File: config.mk
export PLATFORM = asap7
export DESIGN_NAME = stim_pulse_seq
export DESIGN_NICKNAME = d
export VERILOG_FILES = /design/src/rtl/stim_pkg.sv /design/src/rtl/stim_dur_cnt.sv /design/src/rtl/stim_pulse_seq.sv
export SDC_FILE = /design/constraint.sdc
export NUM_CORES = 1
export LEC_CHECK = 0
export BUFFER_PORTS_ARGS = -buffer_cell BUFx4_ASAP7_75t_R
export CAP_MARGIN = 20
export CORE_MARGIN = 1
export CORE_UTILIZATION = 24
export CORNER = BC
export CTS_CLUSTER_SIZE = 12
export DETAILED_ROUTE_END_ITERATION = 12
export PLACE_DENSITY = 0.41
export SLEW_MARGIN = 20
export SYNTH_ARGS = -nofsm -noshare
export SYNTH_HDL_FRONTEND = slang
export SYNTH_SLANG_ARGS = --single-unit
File: constraint.sdc
# times in ps, capacitances in fF
create_clock -name clk_stim_i -period 753 [get_ports clk_stim_i]
set_clock_uncertainty 5 [all_clocks]
set_input_delay 75.3 -clock clk_stim_i [delete_from_list [all_inputs] [get_ports clk_stim_i]]
set_output_delay 75.3 -clock clk_stim_i [all_outputs]
set_load 1 [all_outputs]
File: src/rtl/stim_pkg.sv
// Shared definitions for the stimulation engines and their register file:
// default field widths, polarity constant and the pulse sequencer state encoding.
package stim_pkg;

  localparam int DEF_PULSE_W    = 14;
  localparam int DEF_INTERVAL_W = 16;
  localparam int DEF_NUM_W      = 12;
  localparam int DEF_AMP_W      = 8;

  localparam logic POL_CATH_FIRST = 1'b0;

  typedef enum logic [2:0] {
    ST_IDLE = 3'd0,
    ST_PH1  = 3'd1,
    ST_GAP  = 3'd2,
    ST_PH2  = 3'd3,
    ST_INTV = 3'd4
  } state_t;

endpackage

File: src/rtl/stim_dur_cnt.sv
// Loadable duration down-counter. A load of width W sets it to max(W,1)-1;
// zero flags the final cycle of the current state.
module stim_dur_cnt #(
  parameter int W = 16
) (
  input  logic         clk,
  input  logic         rst,
  input  logic         load,
  input  logic [W-1:0] load_val,
  output logic         zero
);

  logic [W-1:0] cnt_reg;

  // Width 0 and width 1 both load 0, so a zero width still lasts one cycle.
  always_ff @(posedge clk or posedge rst) begin
    if (rst) begin
      cnt_reg <= '0;
    end else if (load) begin
      cnt_reg <= (load_val == '0) ? '0 : load_val - W'(1);
    end else if (cnt_reg != '0) begin
      cnt_reg <= cnt_reg - W'(1);
    end
  end

  assign zero = (cnt_reg == '0);

endmodule

File: src/rtl/stim_pulse_seq.sv
// Stimulation pulse-train sequencer for one engine: shadows the parameter set on
// start and plays biphasic or monophasic pulses with fully registered outputs.
module stim_pulse_seq
  import stim_pkg::*;
#(
  parameter int PULSE_W    = DEF_PULSE_W,
  parameter int INTERVAL_W = DEF_INTERVAL_W,
  parameter int NUM_W      = DEF_NUM_W,
  parameter int AMP_W      = DEF_AMP_W
) (
  input  logic                  clk_stim_i,
  input  logic                  reset_stim_i,
  input  logic                  start_i,
  input  logic                  stop_i,
  input  logic [INTERVAL_W-1:0] interval_i,
  input  logic [AMP_W-1:0]      ia_i,
  input  logic [AMP_W-1:0]      ic_i,
  input  logic [PULSE_W-1:0]    pulse_wc_i,
  input  logic [PULSE_W-1:0]    pulse_gap_i,
  input  logic [PULSE_W-1:0]    pulse_wa_i,
  input  logic [NUM_W-1:0]      pulse_num_i,
  input  logic                  pol_i,
  input  logic                  monophasic_i,
  output logic                  cath_en_o,
  output logic                  anod_en_o,
  output logic [AMP_W-1:0]      dac_code_o,
  output logic                  busy_o,
  output logic                  done_o,
  output logic [NUM_W-1:0]      pulse_cnt_o
);

  state_t state_reg, state_next;

  logic [PULSE_W-1:0]    wc_reg, gap_reg, wa_reg;
  logic [INTERVAL_W-1:0] interval_reg;
  logic [NUM_W-1:0]      num_reg;
  logic [AMP_W-1:0]      ia_reg, ic_reg;
  logic                  pol_reg, mono_reg;

  logic [NUM_W-1:0]      pulse_cnt_reg, pulse_cnt_next, cnt_inc;
  logic                  latch, pulse_end;
  logic                  cnt_load, cnt_zero;
  logic [INTERVAL_W-1:0] cnt_load_val;

  logic                  pol_eff, ph1_cath;
  logic [AMP_W-1:0]      ia_eff, ic_eff;
  logic                  cath_next, anod_next, busy_next, done_next;
  logic                  cath_reg, anod_reg, busy_reg, done_reg;
  logic [AMP_W-1:0]      dac_next, dac_reg;

  stim_dur_cnt #(.W(INTERVAL_W)) u_dur_cnt (
    .clk      (clk_stim_i),
    .rst      (reset_stim_i),
    .load     (cnt_load),
    .load_val (cnt_load_val),
    .zero     (cnt_zero)
  );

  always_comb begin
    state_next     = state_reg;
    pulse_cnt_next = pulse_cnt_reg;
    done_next      = 1'b0;
    cnt_load       = 1'b0;
    cnt_load_val   = '0;
    latch          = 1'b0;
    pulse_end      = 1'b0;
    cnt_inc        = pulse_cnt_reg + NUM_W'(1);

    // Abort has priority everywhere, including over a start seen in IDLE.
    if (stop_i) begin
      state_next = ST_IDLE;
    end else begin
      case (state_reg)
        ST_IDLE: begin
          if (start_i) begin
            pulse_cnt_next = '0;
            if (pulse_num_i == '0) begin
              done_next = 1'b1;
            end else begin
              latch        = 1'b1;
              state_next   = ST_PH1;
              cnt_load     = 1'b1;
              cnt_load_val = (pol_i == POL_CATH_FIRST) ? INTERVAL_W'(pulse_wc_i)
                                                       : INTERVAL_W'(pulse_wa_i);
            end
          end
        end
        ST_PH1: begin
          if (cnt_zero) begin
            if (mono_reg) begin
              pulse_end = 1'b1;
            end else begin
              state_next   = ST_GAP;
              cnt_load     = 1'b1;
              cnt_load_val = INTERVAL_W'(gap_reg);
            end
          end
        end
        ST_GAP: begin
          if (cnt_zero) begin
            state_next   = ST_PH2;
            cnt_load     = 1'b1;
            cnt_load_val = (pol_reg == POL_CATH_FIRST) ? INTERVAL_W'(wa_reg)
                                                       : INTERVAL_W'(wc_reg);
          end
        end
        ST_PH2: begin
          if (cnt_zero) begin
            pulse_end = 1'b1;
          end
        end
        ST_INTV: begin
          if (cnt_zero) begin
            state_next   = ST_PH1;
            cnt_load     = 1'b1;
            cnt_load_val = (pol_reg == POL_CATH_FIRST) ? INTERVAL_W'(wc_reg)
                                                       : INTERVAL_W'(wa_reg);
          end
        end
        default: state_next = ST_IDLE;
      endcase

      if (pulse_end) begin
        pulse_cnt_next = cnt_inc;
        if (cnt_inc == num_reg) begin
          state_next = ST_IDLE;
          done_next  = 1'b1;
        end else begin
          state_next   = ST_INTV;
          cnt_load     = 1'b1;
          cnt_load_val = interval_reg;
        end
      end
    end
  end

  // Outputs are decoded from the next state so the registered enables line up
  // with the state itself; on the start cycle the shadows are not yet loaded.
  always_comb begin
    pol_eff   = latch ? pol_i : pol_reg;
    ia_eff    = latch ? ia_i : ia_reg;
    ic_eff    = latch ? ic_i : ic_reg;
    ph1_cath  = (pol_eff == POL_CATH_FIRST);
    cath_next = ((state_next == ST_PH1) && ph1_cath) || ((state_next == ST_PH2) && !ph1_cath);
    anod_next = ((state_next == ST_PH1) && !ph1_cath) || ((state_next == ST_PH2) && ph1_cath);
    busy_next = (state_next != ST_IDLE);
    dac_next  = cath_next ? ic_eff : (anod_next ? ia_eff : '0);
  end

  always_ff @(posedge clk_stim_i or posedge reset_stim_i) begin
    if (reset_stim_i) begin
      state_reg     <= ST_IDLE;
      pulse_cnt_reg <= '0;
      cath_reg      <= 1'b0;
      anod_reg      <= 1'b0;
      busy_reg      <= 1'b0;
      done_reg      <= 1'b0;
      dac_reg       <= '0;
    end else begin
      state_reg     <= state_next;
      pulse_cnt_reg <= pulse_cnt_next;
      cath_reg      <= cath_next;
      anod_reg      <= anod_next;
      busy_reg      <= busy_next;
      done_reg      <= done_next;
      dac_reg       <= dac_next;
    end
  end

  always_ff @(posedge clk_stim_i or posedge reset_stim_i) begin
    if (reset_stim_i) begin
      wc_reg       <= '0;
      gap_reg      <= '0;
      wa_reg       <= '0;
      interval_reg <= '0;
      num_reg      <= '0;
      ia_reg       <= '0;
      ic_reg       <= '0;
      pol_reg      <= 1'b0;
      mono_reg     <= 1'b0;
    end else if (latch) begin
      wc_reg       <= pulse_wc_i;
      gap_reg      <= pulse_gap_i;
      wa_reg       <= pulse_wa_i;
      interval_reg <= interval_i;
      num_reg      <= pulse_num_i;
      ia_reg       <= ia_i;
      ic_reg       <= ic_i;
      pol_reg      <= pol_i;
      mono_reg     <= monophasic_i;
    end
  end

  assign cath_en_o   = cath_reg;
  assign anod_en_o   = anod_reg;
  assign dac_code_o  = dac_reg;
  assign busy_o      = busy_reg;
  assign done_o      = done_reg;
  assign pulse_cnt_o = pulse_cnt_reg;

endmodule

==> impl_metrics.py <==
metrics = {
    "run_status": {
        "status": "completed",
    },
    "floorplan": {
        "core.rowCount": 81,
        "initial_core_util_pct": 24.5,
        "die_x_um": 24.2,
        "num_io_pins": 116,
        "core_area_sq_um": 484,
        "dieArea_sq_um": 586,
        "dieHeight_um": 24.2,
    },
    "layout": {
        "fin_cells": 1233,
        "utilization_pct": 29.7,
        "area_delta_synth_final_pct": 21.5,
        "fill_cells": 2239,
        "diodes": 0,
        "drive_gt1_share_pct": 37.3,
        "nets": 1150,
    },
    "detailed_routing": {
        "vias": 8587,
        "drtPass1Iterations": 4,
        "routed_wl_mm": 3.22,
        "vias_per_cell": 6.96,
        "wl_per_cell_um": 2.61,
        "ant_nets": 0,
        "drc": 0,
        "drtIter0Drc": 160,
    },
    "sta": {
        "hold_viol_final": 0,
        "holdWs_ps": 24.6,
        "worst_slew_pin_slew_ps": 248,
        "setup_viol": 0,
        "finalSetupTns_ps": 0,
        "max_freq_mhz": 2040,
        "slew_headroom_pct": 22.5,
        "post-route-min-period_ps": 489,
        "rsz0062_at_grt": "false",
        "maxSlewViolCount": 0,
        "fin_crit_sh_pct": 65.0,
    },
    "synth": {
        "synthesis.area_sq_um": 118,
        "yosysWarnings": 1,
        "ys_seq_elements": 131,
        "synth_cell_types": 36,
        "netlist_instances": 845,
        "async_flop_share_pct": 100,
        "synth_ff_type": "DFFASRHQNx1",
        "avgSynthCellArea_sq_um": 0.140,
        "seq_area_frac_synth_pct": 41.9,
    },
    "worst_setup_path": {
        "r2r_setup_slack_ps": 264,
        "cp_data_required_time_ps": 801,
        "ff2ff_path_depth": 10,
        "crit_fanout": 14,
        "critPathLaunch": "pulse_cnt_o[5]$_DFFE_PP0P_",
        "start_kind": "flop",
        "critPathArrivalTime_ps": 538,
        "r2r-end": "u_dur_cnt.cnt_reg[7]$_DFFE_PP0P_",
        "endpoint_kind": "flop",
        "critical_path_class": "reg2reg",
        "r2r_start": "pulse_cnt_o[5]$_DFFE_PP0P_",
    },
    "power": {
        "irDropWorstVdd_mv": 1.87,
        "comb_power_share_pct": 24.3,
        "power_switching_w": 0.000268,
        "p_leak_nw": 79.4,
        "intPower_w": 0.000638,
        "p_sw_share_pct": 29.6,
        "p_clk_share_pct": 41.2,
        "pwr-share-seq_pct": 34.5,
        "p_per_area_mw_per_mm2": 6300,
        "power_w": 0.000905,
    },
    "cts": {
        "cts_buffers": 17,
        "cts.sinks": 131,
        "clock-root-buffer": "BUFx8",
        "clkLatencyLatePin_ps": 62,
        "clk_pin_slew_ps": 10,
        "cts_tree": "done",
        "cts_resized": 0,
        "htreeDepth": 4,
        "postCtsSetupRepairBufs": 0,
        "ctsHoldBuffers": 0,
        "cts_buffer_depth": 2,
    },
    "global_route": {
        "grt_use_total_pct": 6.88,
        "first_global_vias": 7842,
        "grt_pass1_wl_mm": 4.79,
        "grt.overflow.total": 0,
        "grt_max_degree": 83,
    },
    "placed_design": {
        "port-buffer-count": 115,
        "place_congestion": 0.546,
        "dp.cells": 1201,
        "place_hpwl_mm": 2.32,
    },
    "hold_path": {
        "hp-class": "in2async",
    },
    "run": {
        "maxCapViolCount": 0,
    },
}
## power groups by stage
stage	Clock [W]	Combinational [W]	Sequential (W)
detailed placement	0	0.000221	0.000316
floorplan	0	0.000184	0.000310
CTS	0.000380	0.000221	0.000313
global placement	0	0.000221	0.000317
finish	0.000373	0.000220	0.000312
global route	0.000390	0.000231	0.000315
## layout make-up
type / instances / area, sq um / share of cell area (%)
clock buffer: 23 / 6.11 / 4.25
clock inverter: 9 / 1.04 / 0.720
inverter: 58 / 2.57 / 1.78
multi-input combinational: 601 / 61.9 / 43.1
sequential: 131 / 49.7 / 34.5
tap: 162 / 4.72 / 3.29
tie: 131 / 5.73 / 3.98
timing repair buffer: 118 / 12.1 / 8.39
## critical path, stage by stage (launching register included)
cell and delay (ps):
DFFASRHQNx1 74, OR4x2 52, OR4x2 41, XOR2x2 21
OR5x1 52, OA211x2 35, OR3x1 28, OR3x1 57
OR3x1 52, OR2x6 31, OA211x2 23
## through the flow
stage	setup slack [ps]	instance area (sq um)
after floorplan	360	124
after global placement	272	137
after detailed placement	269	137
after CTS	265	144
after global routing	251	144
final	264	144
## worst max-delay path by stage
| stage | to | slack (ps) | depth (start not counted) |
|---|---|---|---|
| floorplan | u_dur_cnt.cnt_reg[13]$_DFFE_PP0P_ | 360 | 12 |
| global placement | u_dur_cnt.cnt_reg[7]$_DFFE_PP0P_ | 272 | 10 |
| detailed placement | u_dur_cnt.cnt_reg[7]$_DFFE_PP0P_ | 269 | 10 |
| CTS | u_dur_cnt.cnt_reg[7]$_DFFE_PP0P_ | 265 | 10 |
| global route | u_dur_cnt.cnt_reg[7]$_DFFE_PP0P_ | 251 | 10 |
| finish | u_dur_cnt.cnt_reg[7]$_DFFE_PP0P_ | 264 | 10 |
## per-layer routing
layer	GRT usage, %	up-vias	wire length (um)
M7	0	-	0
M6	0	0	2
M5	2.20	2	103
M4	2.59	79	201
M3	12.5	378	1460
M2	16.7	4917	1450
M1	-	3211	-
## cells in the mapped netlist (all sizes together) (5+ instances only)
library cell	number	area, sq um
XOR2	8	1.28
OR4	17	1.78
NOR2	39	3.41
AND2	39	3.41
OR2	35	3.15
OA31	8	1.75
INV	58	2.54
AO32	5	0.583
AND4	6	0.612
AO21	90	7.87
NAND2	73	6.39
BUF	54	4.30
XNOR2	26	4.17
AO22	8	1.05
OAI21	13	1.52
OA21	99	10.1
AND3	35	3.06
DFFASRHQN	131	49.7
OAI22	5	0.729
AOI21	22	2.57
OA211	25	2.92
OR3	28	2.45
## cells by family (layout without fill, tap and decap cells)
kind of cell / count (synthesis) / after routing / share of synthesized area [%]
adder cells (fa/ha/maj): 1 / 1 / 0.111
buffers and inverters: 112 / 208 / 5.78
other: 1 / 131 / 0.0369
AND/OR/NAND/NOR: 283 / 283 / 21.7
XOR/XNOR: 34 / 34 / 4.61
flip-flops: 131 / 131 / 41.9
AO/OA/AOI/OAI: 283 / 283 / 25.8
## cell usage in the layout (no fill, tap or decap), types with 5 or more instances in the layout
cell and count:
AND2x2 39, AND3x1 35, AND4x1 6, AO21x1 90, AO22x1 8, AO32x1 5
AOI21x1 22, BUFx16f 16, BUFx4 115, DFFASRHQNx1 131, INVx1 57, NAND2x1 72
NOR2x1 39, OA211x2 25, OA21x2 99, OA31x2 8, OAI21x1 13, OAI22x1 5
OR2x2 34, OR3x1 28, OR4x1 14, TIEHIx1 131, XNOR2x2 26, XOR2x2 8
Note: power is estimated with default switching activity, not from simulation.
